**config.mk**
```make
export PLATFORM = asap7
export DESIGN_NAME = alu_exec_unit
export DESIGN_NICKNAME = d
export VERILOG_FILES = /design/src/rtl/alu_exec_unit.sv
export SDC_FILE = /design/constraint.sdc
export NUM_CORES = 1
export LEC_CHECK = 0
export ABC_AREA = 1
export BUFFER_PORTS_ARGS = -buffer_cell BUFx2_ASAP7_75t_R
export CAP_MARGIN = 15
export CORE_UTILIZATION = 40
export CORNER = BC
export DETAILED_ROUTE_END_ITERATION = 10
export PLACE_DENSITY = 0.59
export SETUP_SLACK_MARGIN = 40.0
export SLEW_MARGIN = 20
export SYNTH_ARGS = -nofsm -noshare
export SYNTH_HDL_FRONTEND = slang
export SYNTH_SLANG_ARGS = --single-unit
```
**constraint.sdc**
```tcl
# times in ps, capacitances in fF
create_clock -name clk -period 640 [get_ports clk]
set_input_delay 96 -clock clk [delete_from_list [all_inputs] [get_ports clk]]
set_output_delay 96 -clock clk [all_outputs]
set_load 5 [all_outputs]
```
**src/rtl/alu_exec_unit.sv**
```systemverilog
// EX-stage ALU: single-cycle logic/arith ops plus iterative unsigned MUL/DIV with busy/done handshake.
// Optional ALU_HILO_EN builds a hi register holding the product high word or the division remainder.
module alu_exec_unit #(
    parameter int unsigned WIDTH = 32
) (
    input  logic             clk,
    input  logic             rst,
    input  logic             start,
    input  logic [3:0]       sel,
    input  logic [WIDTH-1:0] a,
    input  logic [WIDTH-1:0] b,
    output logic             busy,
    output logic             done,
    output logic [WIDTH-1:0] result,
    output logic             zero,
    output logic             illegal,
    output logic             div_zero,
    output logic [WIDTH-1:0] hi
);

`ifdef ALU_HILO_EN
    localparam int unsigned AccW = 2 * WIDTH;
`else
    localparam int unsigned AccW = WIDTH;
`endif
    localparam int unsigned     CntW    = $clog2(WIDTH);
    localparam logic [CntW-1:0] LastCnt = CntW'(WIDTH - 1);

    localparam logic [3:0] OpAnd = 4'b0000;
    localparam logic [3:0] OpOr  = 4'b0001;
    localparam logic [3:0] OpAdd = 4'b0010;
    localparam logic [3:0] OpMul = 4'b0011;
    localparam logic [3:0] OpDiv = 4'b0100;
    localparam logic [3:0] OpSub = 4'b0110;
    localparam logic [3:0] OpSlt = 4'b0111;
    localparam logic [3:0] OpNop = 4'b1000;

    typedef enum logic [1:0] {
        StIdle,
        StMul,
        StDiv
    } state_e;

    state_e            r_state, w_state_nxt;
    logic [CntW-1:0]   r_cnt, w_cnt_nxt;
    logic              r_done;
    logic [WIDTH-1:0]  r_result;
    logic              r_zero;
    logic              r_illegal;
    logic              r_div_zero;

    // Multiplier: shift-add, multiplicand moves left while multiplier moves right.
    logic [AccW-1:0]   r_mcand, w_mcand_nxt;
    logic [AccW-1:0]   r_acc, w_acc_nxt;
    logic [WIDTH-1:0]  r_mplier, w_mplier_nxt;

    // Divider: restoring, dividend bits shift out of r_quo as quotient bits shift in.
    logic [WIDTH-1:0]  r_dvsr, w_dvsr_nxt;
    logic [WIDTH-1:0]  r_quo, w_quo_nxt;
    logic [WIDTH-1:0]  r_rem, w_rem_nxt;

    logic              w_fin;
    logic [WIDTH-1:0]  w_fin_res;
    logic              w_fin_ill;
    logic              w_fin_dz;

    logic [AccW-1:0]   w_acc_step;
    logic [WIDTH:0]    w_trial;
    logic [WIDTH:0]    w_diff;
    logic              w_ge;
    logic [WIDTH-1:0]  w_rem_step;
    logic [WIDTH-1:0]  w_quo_step;

`ifdef ALU_HILO_EN
    logic [WIDTH-1:0]  r_hi, w_hi_nxt;
`endif

    assign w_acc_step = r_mplier[0] ? (r_acc + r_mcand) : r_acc;

    // Remainder stays below the divisor, so bit WIDTH of the difference is a valid borrow/sign.
    assign w_trial    = {r_rem, r_quo[WIDTH-1]};
    assign w_diff     = w_trial - {1'b0, r_dvsr};
    assign w_ge       = ~w_diff[WIDTH];
    assign w_rem_step = w_ge ? w_diff[WIDTH-1:0] : w_trial[WIDTH-1:0];
    assign w_quo_step = {r_quo[WIDTH-2:0], w_ge};

    always_comb begin
        w_state_nxt  = r_state;
        w_cnt_nxt    = r_cnt;
        w_mcand_nxt  = r_mcand;
        w_acc_nxt    = r_acc;
        w_mplier_nxt = r_mplier;
        w_dvsr_nxt   = r_dvsr;
        w_quo_nxt    = r_quo;
        w_rem_nxt    = r_rem;
        w_fin        = 1'b0;
        w_fin_res    = '0;
        w_fin_ill    = 1'b0;
        w_fin_dz     = 1'b0;
`ifdef ALU_HILO_EN
        w_hi_nxt     = r_hi;
`endif
        case (r_state)
            StIdle: begin
                if (start) begin
                    w_fin = 1'b1;
                    case (sel)
                        OpAnd: w_fin_res = a & b;
                        OpOr:  w_fin_res = a | b;
                        OpAdd: w_fin_res = a + b;
                        OpSub: w_fin_res = a - b;
                        OpSlt: w_fin_res = {{(WIDTH-1){1'b0}}, ($signed(a) < $signed(b))};
                        OpNop: w_fin_res = '0;
                        OpMul: begin
                            w_fin        = 1'b0;
                            w_mcand_nxt  = AccW'(a);
                            w_mplier_nxt = b;
                            w_acc_nxt    = '0;
                            w_cnt_nxt    = '0;
                            w_state_nxt  = StMul;
                        end
                        OpDiv: begin
                            if (b == '0) begin
                                w_fin_res = '1;
                                w_fin_dz  = 1'b1;
`ifdef ALU_HILO_EN
                                w_hi_nxt  = a;
`endif
                            end else begin
                                w_fin       = 1'b0;
                                w_dvsr_nxt  = b;
                                w_quo_nxt   = a;
                                w_rem_nxt   = '0;
                                w_cnt_nxt   = '0;
                                w_state_nxt = StDiv;
                            end
                        end
                        default: w_fin_ill = 1'b1;
                    endcase
                end
            end
            StMul: begin
                w_acc_nxt    = w_acc_step;
                w_mcand_nxt  = r_mcand << 1;
                w_mplier_nxt = r_mplier >> 1;
                w_cnt_nxt    = r_cnt + 1'b1;
                if (r_cnt == LastCnt) begin
                    w_fin       = 1'b1;
                    w_fin_res   = w_acc_step[WIDTH-1:0];
                    w_state_nxt = StIdle;
`ifdef ALU_HILO_EN
                    w_hi_nxt    = w_acc_step[AccW-1:WIDTH];
`endif
                end
            end
            StDiv: begin
                w_rem_nxt = w_rem_step;
                w_quo_nxt = w_quo_step;
                w_cnt_nxt = r_cnt + 1'b1;
                if (r_cnt == LastCnt) begin
                    w_fin       = 1'b1;
                    w_fin_res   = w_quo_step;
                    w_state_nxt = StIdle;
`ifdef ALU_HILO_EN
                    w_hi_nxt    = w_rem_step;
`endif
                end
            end
            default: w_state_nxt = StIdle;
        endcase
    end

    always_ff @(posedge clk or posedge rst) begin
        if (rst) begin
            r_state    <= StIdle;
            r_cnt      <= '0;
            r_mcand    <= '0;
            r_acc      <= '0;
            r_mplier   <= '0;
            r_dvsr     <= '0;
            r_quo      <= '0;
            r_rem      <= '0;
            r_done     <= 1'b0;
            r_result   <= '0;
            r_zero     <= 1'b0;
            r_illegal  <= 1'b0;
            r_div_zero <= 1'b0;
        end else begin
            r_state  <= w_state_nxt;
            r_cnt    <= w_cnt_nxt;
            r_mcand  <= w_mcand_nxt;
            r_acc    <= w_acc_nxt;
            r_mplier <= w_mplier_nxt;
            r_dvsr   <= w_dvsr_nxt;
            r_quo    <= w_quo_nxt;
            r_rem    <= w_rem_nxt;
            r_done   <= w_fin;
            if (w_fin) begin
                r_result   <= w_fin_res;
                r_zero     <= (w_fin_res == '0);
                r_illegal  <= w_fin_ill;
                r_div_zero <= w_fin_dz;
            end
        end
    end

`ifdef ALU_HILO_EN
    always_ff @(posedge clk or posedge rst) begin
        if (rst) begin
            r_hi <= '0;
        end else begin
            r_hi <= w_hi_nxt;
        end
    end

    assign hi = r_hi;
`else
    assign hi = '0;
`endif

    assign busy     = (r_state != StIdle);
    assign done     = r_done;
    assign result   = r_result;
    assign zero     = r_zero;
    assign illegal  = r_illegal;
    assign div_zero = r_div_zero;

endmodule

```
=== Word level (Yosys, flattened, before mapping) ===
Index checks and enable logic that the tools add are counted.

* Eq/ne operators: 17
* Add/sub/neg operators: 5
* Magnitude comparators: 1
* Reduce and logical (&&, ||, !) cells: 15
* Mux-type cells: 45
* Bitwise logic cells: 4

{| class="wikitable"
|+ Operators with widths
! kind !! number
|-
| 32-bit 2-to-1 mux || 18
|-
| 32-bit case mux with 2 select lines || 5
|-
| 32-bit case mux with 6 select lines || 1
|-
| 32-bit case mux with 3 select lines || 1
|-
| 32-bit adder || 2
|-
| 32-bit logical NOT || 2
|-
| 33-bit by 32-bit subtractor with 33-bit output || 1
|-
| 32-bit AND || 1
|-
| 32-bit < comparator || 1
|-
| 32-bit OR || 1
|-
| 32-bit subtractor || 1
|-
| 5-bit case mux with 2 select lines || 2
|-
| 4-bit AND reduction || 4
|-
| 4-bit by 3-bit equality test with 1-bit output (second input constant) || 3
|-
| 5-bit 2-to-1 mux || 2
|-
| 1-bit 2-to-1 mux || 9
|-
| 4-bit by 2-bit equality test with 1-bit output (second input constant) || 2
|-
| 2-bit case mux with 2 select lines || 2
|-
| 2-bit nonzero test || 4
|-
| 8-bit OR reduction || 1
|-
| 2-bit 2-to-1 mux || 3
|-
| 2-bit by 1-bit inequality test with 1-bit output (second input constant) || 3
|-
| 5-bit by 1-bit adder with 5-bit output (second input constant) || 1
|-
| 5-bit equality test (second input constant) || 1
|-
| other kinds (13) || 16
|}

* Output and inout bits: 69
* Register bits after elaboration: 235
* Input port bits: 71

=== Longest topological paths before layout ===
Gate-level depths: netlist (run 1).

* Depth in word-level cells: 6
* Mapped depth: 20
* Depth with buffers taken out: 19

=== Worst setup path after synthesis (run 1) ===
Ideal clock, no wire load.

* Path kind: in2reg
* Start point: input port b[8]
* End point: register r_zero (netlist: zero)
* Arrival: 360.7 ps
* Stages: 18
* Required time: 625.0 ps
* Slack: 264.3 ps
* Buffers on the path: 1
* Cells stage by stage: BUFx6f XNOR2x2 INVx6 OA21x2 NAND2x2 AOI21x1 AOI21x1 NOR2x2 INVx2 AO21x1 FAx1 OA211x2 AOI21x1 AOI21x1 NAND2x2 NOR3x1 NAND2x1 OAI21x1

* Longest elaborated chain between the ends: 6
* Elaborated cells on any way between the ends: 15
* Classes of those cells: add/sub (2); order compare (1); mux (8); bitwise (2); reduce/logical (2)

{| class="wikitable"
|+ RTL lines
! element !! RTL line !! source
|-
| from (decl) || 11 || <nowiki>input logic [WIDTH-1:0] b,</nowiki>
|-
| parallel branches: the longest is 6 deep, another holds 32-bit subtractor || n/a ||
|-
| to (signal assigned) || 200 || <nowiki>r_zero <= (w_fin_res == '0);</nowiki>
|-
| to (decl) || 48 || <nowiki>logic r_zero;</nowiki>
|}

Several ways; the timed one is not identified.
A chain may end at the register's enable or synchronous reset.

=== Final worst setup path (run 1) ===
* Start point: register r_state[1]
* End point: register r_mplier[16]

* Longest elaborated chain between the ends: 3
* Elaborated cells on any way between the ends: 7
* Classes of those cells: eq/ne (3); mux (1); reduce/logical (3)

{| class="wikitable"
|+ RTL lines
! element !! RTL line !! source
|-
| from (decl) || 44 || <nowiki>state_e r_state, w_state_nxt;</nowiki>
|-
| from (signal assigned) || 175 || <nowiki>r_state <= StIdle;</nowiki>
|-
| from (signal assigned) || 189 || <nowiki>r_state <= w_state_nxt;</nowiki>
|-
| 2-bit logical NOT / 2-bit by 1-bit equality test with 1-bit output (equally long branches) || 103 || <nowiki>case (r_state)</nowiki>
|-
| 2-bit by 1-bit inequality test with 1-bit output (no source line), or another cell as far along || n/a ||
|-
| 3-bit AND reduction (no source line) || n/a ||
|-
| to (signal assigned) || 193 || <nowiki>r_mplier <= w_mplier_nxt;</nowiki>
|-
| to (decl) || 55 || <nowiki>logic [WIDTH-1:0] r_mplier, w_mplier_nxt;</nowiki>
|}

Several ways; a longest one is shown, not always the timed one.

==> results of run 1 <==
[power breakdown]
| group | switching, mW | total, mW | internal [mW] |
|---|---|---|---|
| clock network | 0.226 | 0.486 | 0.260 |
| logic | 2.02 | 3.55 | 1.53 |
| registers | 0.300 | 1.16 | 0.863 |
| total | 2.55 | 5.20 | 2.66 |
[flip-flops by register name (all words and copies together), names as in the netlist]
register and count:
r_acc 32, r_rem 32, div_zero 1, illegal 1, r_mplier 32, done 1, r_cnt 5, r_quo 32
r_state 2, r_mcand 32, r_dvsr 32, result 32, zero 1
[cells by family (layout without fill, tap and decap cells)]
group	Yosys count	count (layout)	share of synthesized area (%)
simple gates	1093	1093	28.5
compound gates	1005	1005	29.4
buf+inv	631	600	10.1
flops	235	235	24.3
xor+xnor	150	150	6.57
fa+ha+maj	30	30	1.17
other cells	2	267	0.0238
[synth_stat cells, types with 52 or more instances]
cell type      n
INVx1        403
NAND2x1      295
AND2x2       131
OAI21x1      254
NAND2x2       52
AO21x1       348
NOR2x1       401
XOR2x2        73
AND3x1        96
AOI21x1      260
XNOR2x2       73
BUFx2        126
DFFASRHQNx1  235
[layout make-up]
type | count | share of cell area [%]
Inverter | 443 | 5.22
Clock buffer | 23 | 1.52
Sequential cell | 235 | 23.0
Tap cell | 278 | 2.09
Tie cell | 267 | 3.02
Multi-Input combinational cell | 2278 | 62.3
Clock inverter | 4 | 0.215
Timing Repair Buffer | 130 | 2.65
[how the worst max path moves through the flow]
stage,from,to,cells after the start
3_3_place_gp,sel[0],zero$_DFFE_PP0P_,16
5_1_grt,r_state[1]$_DFFE_PP0P_,r_mplier[16]$_DFFE_PP0P_,9
2_1_floorplan,rst,div_zero$_DFFE_PP0P_,1
4_1_cts,sel[0],zero$_DFFE_PP0P_,16
6_report,r_state[1]$_DFFE_PP0P_,r_mplier[16]$_DFFE_PP0P_,9
3_5_place_dp,sel[0],zero$_DFFE_PP0P_,16
[through the flow]
step / power, mW / hold slack, ps
detailed placement: 4.72 / 38.7
CTS: 5.20 / 38.9
global placement: 4.71 / 38.8
floorplan: 4.39 / 37.0
finish: 5.20 / 39.0
global route: 5.40 / 39.8
[per-layer routing]
| layer | vias up | routed length (µm) | part of all wire [%] | global-route usage [%] |
|---|---|---|---|---|
| M7 | - | 0 | 0 | 0 |
| M6 | 0 | 0 | 0 | 0 |
| M5 | 0 | 101 | 1.0 | 0.903 |
| M4 | 96 | 1040 | 10 | 2.82 |
| M3 | 1506 | 4620 | 47 | 21.8 |
| M2 | 15900 | 4140 | 42 | 29.0 |
| M1 | 10300 | - | - | - |
==> run_results.csv, run 1 <==
group,metric,value,unit
setup_path,worstPathCellList,"INVx2 -> NOR2x1 -> BUFx3 -> NOR2x1 -> BUFx3 -> INVx3 -> BUFx6f -> NOR2x1 -> AO21x1",
die,die_area,1040,µm²
min_path,hold_start,"r_quo[16]$_DFFE_PP0P_",
global_route,overflow,0,
place,pre_cts_slack,133,ps
finish,syn_to_final_growth,5.43,%
sta,maxSlewViolCount,0,
power_and_ir_drop,max-vdd-ir-drop,4460,µV
routing,viasPerCell,7.58,
clock_network,cts_max_path_buffers,3,
sta,period_minus_slack,458,ps
setup_path,regToRegSetupSlack,182,ps
place,port_buffers,107,
finish,fillerInstances,4988,
sta,clock.fmax,2180,MHz
finish,layout_common_cells,"401 x NOR2x1, 400 x INVx1, 348 x AO21x1",
clock_network,path_clk_slew,14,ps
place,placed_cell_area,380,µm²
place,globalplace.congestion,0.632,
finish,stdcell_count,3658,
clock_network,numCtsBuffers,16,
setup_path,cpLargestDelayFamily,"buffers and inverters",
routing,remaining_drc_errors,0,
sta,layout_setup_ws,182,ps
routing,vias,27700,
setup_path,cp_slowest_cell,"DFFASRHQNx1",
finish,multiInputGateArea,241,µm²
synthesis,synth-main-ff-cell,"DFFASRHQNx1",
die,dieHeight,32.3,µm
min_path,holdCritPathClass,"register to register",
synthesis,yosysSeqAreaShare,24.3,%
synthesis,syn_inst,3146,
die,start_util,40.5,%
finish,diodes,0,
clock_network,worstSkewPairLatency,69,ps
finish,drive_gt1_share,21.2,%
global_route,track_usage,11.2,%
power_and_ir_drop,p_per_area,13400,nW/µm²
synthesis,synth.distinct_cells,47,
setup_path,worst-path-buf-inv,5,
synthesis,avgSynthCellArea,0.117,µm²
routing,ant_nets,0,
sta,relSlewSlack,34.4,%
setup_path,crit_fanout,50,
synthesis,async_reset_ff_share,100,%
global_route,grt_pass1_vias,23800,
die,rows,111,
finish,layout.nets,3447,
finish,design_area,387,µm²
sta,tightest_slew,210,ps
sta,rsz0062_at_grt,"false",
sta,setup_viol,0,
setup_path,cp_data_arrival_time,521,ps
synthesis,synth.area.top_cells,"DFFASRHQNx1 24%, NOR2x1 9.6%, AO21x1 8.3%, AOI21x1 8.3%, OAI21x1 8.1%",
finish,final_common_cell,"NOR2x1",
setup_path,rr_worst_depth,9,
setup_path,cpPeakStageDelay,61,ps
routing,first_iter_violations,523,
setup_path,reg2reg_from,"r_state[1]$_DFFE_PP0P_",
setup_path,cpMostUsedCell,"NOR2x1",
setup_path,start_kind,"register",
run_status,status,"finished clean",
synthesis,syn_area,367,µm²
sta,setup-tns-final,0,ps
sta,post-route-period-util,71.6,%
synthesis,ys_warn_count,1,
clock_network,postCtsSetupRepairBufs,0,
clock_network,htreeDepth,1,
flow_run,max_cap_violations,0,
die,io_pins,140,
finish,final_core_util,42.7,%
clock_network,cts_root_buf,"BUFx8",
synthesis,ys_ff_latch,235,
sta,hold_viol,0,
power_and_ir_drop,leakage,213,nW
die,coreArea,906,µm²
setup_path,worstSetupEndpointType,"register",
synthesis,yosysTopAreaCell,"DFFASRHQNx1",
setup_path,critical_path_class,"register to register",
synthesis,synth_top_area_share,24.3,%
die,die_x,32.3,µm
place,post-dp-hpwl,7940,µm
routing,drt-total-wl,9900,µm
min_path,hold_end,"r_quo[16]$_DFFE_PP0P_",
clock_network,clock-sinks,235,
setup_path,worstPathRequired,703,ps
setup_path,reg2reg_to,"r_mplier[16]$_DFFE_PP0P_",
clock_network,cts_resized,0,
global_route,grt_max_degree,80,
min_path,hold_depth,1,
finish,seq_area,89.1,µm²
clock_network,cts-hold-fix-buffers,0,
routing,wl_per_cell,2.71,µm
clock_network,tritoncts,"done",
sta,skew,8.37,ps
global_route,grt_pass1_wl,14400,µm
routing,dr.pass1.iters,4,
place,placed_cells,3631,
Note: power is estimated with default switching activity, not from simulation.
==> run 2: changes to the inputs <==
==> constraint.sdc (replaced) <==
# times in ps, capacitances in fF
create_clock -name clk -period 475 [get_ports clk]
set_input_delay 71.25 -clock clk [delete_from_list [all_inputs] [get_ports clk]]
set_output_delay 71.25 -clock clk [all_outputs]
set_load 5 [all_outputs]
==> run_results.csv, run 2 (synthesis results as in run 1) <==
group,metric,value,unit
setup_path,rr_worst_depth,15,
global_route,grt_pass1_vias,23300,
clock_network,path_clk_slew,14,ps
routing,dr.pass1.iters,6,
finish,syn_to_final_growth,5.58,%
die,die_x,32.3,µm
sta,skew,7.73,ps
clock_network,tritoncts,"done",
die,die_area,1040,µm²
place,post-dp-hpwl,7900,µm
sta,relSlewSlack,35.7,%
sta,whs,25.4,ps
min_path,holdCritPathClass,"primary input to async pin",
power_and_ir_drop,switchingPower,3.43,mW
place,port_buffers,107,
finish,drive_gt1_share,21.4,%
routing,first_iter_violations,474,
die,start_util,40.5,%
sta,rsz0062_at_grt,"false",
global_route,grt_max_degree,94,
setup_path,worstSetupEndpointType,"register",
finish,layout.nets,3458,
setup_path,reg2reg_to,"r_rem[27]$_DFFE_PP0P_",
clock_network,cts-hold-fix-buffers,0,
power_and_ir_drop,combPwrFrac,68.3,%
routing,wirelength_m2,4310,µm
routing,viasPerCell,7.66,
finish,diodes,0,
die,dieHeight,32.3,µm
finish,layout_common_cells,"401 x NOR2x1, 400 x INVx1, 348 x AO21x1",
power_and_ir_drop,max-vdd-ir-drop,5600,µV
routing,vias,28100,
clock_network,cts_max_path_buffers,3,
clock_network,postCtsSetupRepairBufs,0,
sta,post-route-period-util,83.2,%
setup_path,reg2reg_from,"r_quo[31]$_DFFE_PP0P_",
clock_network,htreeDepth,1,
place,pre_cts_slack,66.4,ps
sta,setup_viol,0,
sta,tightest_slew,206,ps
routing,ant_nets,0,
power_and_ir_drop,intPower,3.57,mW
sta,setup-tns-final,0,ps
setup_path,cp_data_arrival_time,447,ps
power_and_ir_drop,p_per_area,18100,nW/µm²
power_and_ir_drop,p_seq_share,22.6,%
sta,hold_viol,0,
flow_run,max_cap_violations,0,
setup_path,start_kind,"register",
routing,wl_m4,1050,µm
power_and_ir_drop,leakage,214,nW
place,globalplace.congestion,0.626,
die,rows,111,
routing,wl_per_cell,2.71,µm
die,io_pins,140,
power_and_ir_drop,clkPwrFrac,9.1,%
setup_path,crit_fanout,38,
run_status,status,"finished clean",
global_route,grt_pass1_wl,14400,µm
global_route,track_usage,11.2,%
clock_network,cts_resized,0,
setup_path,critical_path_class,"register to register",
finish,final_common_cell,"NOR2x1",
die,coreArea,906,µm²
clock_network,numCtsBuffers,16,
routing,drt-total-wl,9930,µm
sta,layout_setup_ws,79.9,ps
sta,maxSlewViolCount,0,
routing,wl_m3,4410,µm
finish,fillerInstances,4947,
setup_path,regToRegSetupSlack,80,ps
clock_network,clock-sinks,235,
sta,period_minus_slack,395,ps
global_route,overflow,0,
clock_network,worstSkewPairLatency,69,ps
power_and_ir_drop,switching_share,49.1,%
clock_network,cts_root_buf,"BUFx8",
routing,remaining_drc_errors,0,
setup_path,worstPathRequired,527,ps
sta,clock.fmax,2530,MHz
[run 2: cell count changes in the layout (fill, tap and decap cells not counted), sizes merged]
cell	previous run	this run
INV	445	447
BUF	153	161
CKINVDC	2	1
[run 2: worst max path at each step]
stage / start / depth (start not counted) / to
2_1_floorplan: b[8] / 18 / zero$_DFFE_PP0P_
3_3_place_gp: a[11] / 18 / zero$_DFFE_PP0P_
3_5_place_dp: b[24] / 19 / zero$_DFFE_PP0P_
4_1_cts: r_quo[31]$_DFFE_PP0P_ / 15 / r_rem[25]$_DFFE_PP0P_
5_1_grt: r_quo[31]$_DFFE_PP0P_ / 15 / r_rem[27]$_DFFE_PP0P_
6_report: r_quo[31]$_DFFE_PP0P_ / 15 / r_rem[27]$_DFFE_PP0P_
[run 2: cell type report]
type	instances	area, µm²	area share [%]
Clock inverter	5	0.714	0.184
Sequential cell	235	89.1	23.0
Tie cell	267	11.7	3.01
Tap cell	278	8.11	2.09
Timing Repair Buffer	141	11.2	2.90
Multi-Input combinational cell	2278	241	62.2
Inverter	443	20.3	5.22
Clock buffer	20	5.55	1.43
[run 2: critical path, cell delays in order, from the launching register on]
cell	delay, ps
DFFASRHQNx1	50
INVx1	13
NOR2x1	14
FAx1	20
NAND2x1	19
AOI21x1	14
NAND2x1	17
AOI21x1	15
OAI21x1	19
INVx2	7
OAI21x1	34
NAND2x1	26
BUFx3	40
AO21x1	32
AO21x1	18
NAND2x1	8
[run 2: per-layer routing]
layer	track usage [%]	share of wire, %
M7	0	0
M2	30.0	43
M6	0	0
M3	20.6	44
M5	1.26	1.6
M4	3.00	11
[run 2: through the flow]
stage / instance area (µm²) / util (%) / power, mW / std cells
after floorplan: 379 / - / 5.91 / 3411
after global placement: 381 / 42.1 / 6.35 / 3642
after detailed placement: 381 / 42.1 / 6.35 / 3642
after CTS: 388 / 42.8 / 7.00 / 3667
after global routing: 388 / 42.8 / 7.25 / 3667
final: 388 / 42.8 / 7.00 / 3667
[run 2: power by group through the flow]
stage	Combinational [mW]	Clock (mW)	Sequential, mW
after global placement	4.75	0	1.59
final	4.78	0.637	1.58
after floorplan	4.45	0	1.46
after detailed placement	4.76	0	1.59
after CTS	4.77	0.643	1.58
after global routing	4.98	0.667	1.61
==> run 3: changes to the inputs <==
==> constraint.sdc (replaced) <==
# times in ps, capacitances in fF
create_clock -name clk -period 400 [get_ports clk]
set_input_delay 60 -clock clk [delete_from_list [all_inputs] [get_ports clk]]
set_output_delay 60 -clock clk [all_outputs]
set_load 5 [all_outputs]
==> run_results.csv, run 3 (synthesis results as in run 1) <==
group,metric,value,unit
finish,fillerInstances,4937,
sta,whs,5.64,ps
power_and_ir_drop,p_per_area,21300,nW/µm²
sta,period_minus_slack,343,ps
setup_path,crit_fanout,32,
finish,layout_common_cells,"401 x NOR2x1, 400 x INVx1, 348 x AO21x1",
setup_path,critical_path_class,"register to register",
clock_network,cts_resized,0,
die,rows,111,
setup_path,worstSetupEndpointType,"register",
routing,wl_per_cell,2.71,µm
global_route,grt_max_degree,71,
place,port_buffers,107,
finish,design_area,392,µm²
clock_network,tritoncts,"done",
setup_path,reg2reg_from,"r_state[0]$_DFFE_PP0P_",
sta,relSlewSlack,35.3,%
sta,hold_viol,0,
finish,syn_to_final_growth,6.67,%
die,coreArea,906,µm²
clock_network,numCtsBuffers,17,
sta,maxSlewViolCount,0,
setup_path,cpPeakStageDelay,68,ps
die,die_area,1040,µm²
global_route,grt_pass1_vias,23600,
min_path,holdCritPathClass,"primary input to async pin",
power_and_ir_drop,max-vdd-ir-drop,7110,µV
power_and_ir_drop,leakage,218,nW
routing,first_iter_violations,471,
finish,diodes,0,
sta,post-route-period-util,85.8,%
setup_path,timing.critical_path.from,"r_state[0]$_DFFE_PP0P_",
routing,remaining_drc_errors,0,
sta,rsz0062_at_grt,"false",
setup_path,cp_slowest_cell,"INVx1",
power_and_ir_drop,intPower,4.26,mW
sta,setup_viol,0,
clock_network,clock-sinks,235,
sta,setup-tns-final,0,ps
clock_network,cts-hold-fix-buffers,0,
place,post-dp-hpwl,8080,µm
run_status,status,"finished clean",
clock_network,cts_max_path_buffers,3,
power_and_ir_drop,p_seq_share,22.1,%
routing,drt-total-wl,10000,µm
power_and_ir_drop,power.total,8.36,mW
clock_network,worstSkewPairLatency,68,ps
setup_path,start_kind,"register",
die,dieHeight,32.3,µm
sta,layout_setup_ws,56.9,ps
die,die_x,32.3,µm
setup_path,cp_data_arrival_time,403,ps
sta,clock.fmax,2910,MHz
power_and_ir_drop,switchingPower,4.10,mW
setup_path,worstPathRequired,460,ps
clock_network,htreeDepth,1,
routing,ant_nets,0,
die,io_pins,140,
flow_run,max_cap_violations,0,
die,start_util,40.5,%
setup_path,regToRegSetupSlack,57,ps
finish,layout.nets,3497,
place,placed_cell_area,385,µm²
routing,vias,28100,
global_route,grt_pass1_wl,14500,µm
power_and_ir_drop,combPwrFrac,68.6,%
clock_network,cts_root_buf,"BUFx8",
finish,final_common_cell,"NOR2x1",
clock_network,postCtsSetupRepairBufs,0,
routing,dr.pass1.iters,7,
power_and_ir_drop,clkPwrFrac,9.2,%
sta,skew,6.78,ps
sta,tightest_slew,207,ps
setup_path,worstPathCellList,"BUFx3 -> INVx1 -> NOR2x1 -> BUFx3 -> INVx1 -> OAI21x1 -> AOI21x1 -> NAND2x1 -> NOR2x1 -> NAND3x1 -> NOR3x1 -> NAND2x1 -> OAI21x1",
routing,viasPerCell,7.57,
place,globalplace.congestion,0.634,
power_and_ir_drop,switching_share,49.0,%
global_route,overflow,0,
clock_network,path_clk_slew,13,ps
finish,drive_gt1_share,22.3,%
global_route,track_usage,11.3,%
place,pre_cts_slack,18.4,ps
-- run 3: area by class of cell --
type                    count  area [µm²]  share of cell area (%)
inverters                 443        20.3                    5.17
flip-flops and latches    235        89.1                    22.7
well taps                 278        8.11                    2.07
clock inverters             6        1.18                   0.301
clock buffers              22        5.58                    1.43
tie cells                 267        11.7                    2.98
repair buffers            179        14.7                    3.76
multi-input cells        2278         241                    61.5
-- run 3: power groups by stage --
stage | logic [mW] | registers (mW) | clock network [mW]
finish | 5.74 | 1.85 | 0.771
global route | 5.98 | 1.88 | 0.809
CTS | 5.72 | 1.86 | 0.781
detailed placement | 5.70 | 1.87 | 0
global placement | 5.69 | 1.87 | 0
floorplan | 5.29 | 1.74 | 0
-- run 3: critical path: cells and delay by family (launching register included) --
family / cells / cell delay [ps]
buffers and inverters: 4 / 145
DFF: 1 / 43
AOI/OAI and AO/OA: 3 / 47
and+or+nand+nor: 6 / 83
-- run 3: path summary, 6_finish.rpt --
path                                       endpoint  cells after the start
setup / recovery                   zero$_DFFE_PP0P_                     13
hold / removal             r_mplier[25]$_DFFE_PP0P_                      2
setup reg to reg                   zero$_DFFE_PP0P_                     13
hold reg to reg               result[7]$_DFFE_PP0P_                      1
max in group asynchronous   r_mplier[3]$_DFFE_PP0P_                      3
min in group clk              r_dvsr[3]$_DFFE_PP0P_                      2
-- run 3: routing by layer --
metal	global-route usage (%)	part of all wire [%]	vias to the layer above	routed length [µm]
M1	-	-	10400	-
M2	29.6	42	16000	4260
M3	21.7	46	1599	4610
M4	3.02	11	87	1070
M5	1.01	1.2	0	120
M6	0	0	0	0
M7	0	0	-	0
-- run 3: through the flow --
| step | util (%) | std cells |
|---|---|---|
| after floorplan | - | 3411 |
| after global placement | 42.4 | 3675 |
| after detailed placement | 42.4 | 3675 |
| after CTS | 43.2 | 3703 |
| after global routing | 43.2 | 3708 |
| final | 43.2 | 3708 |
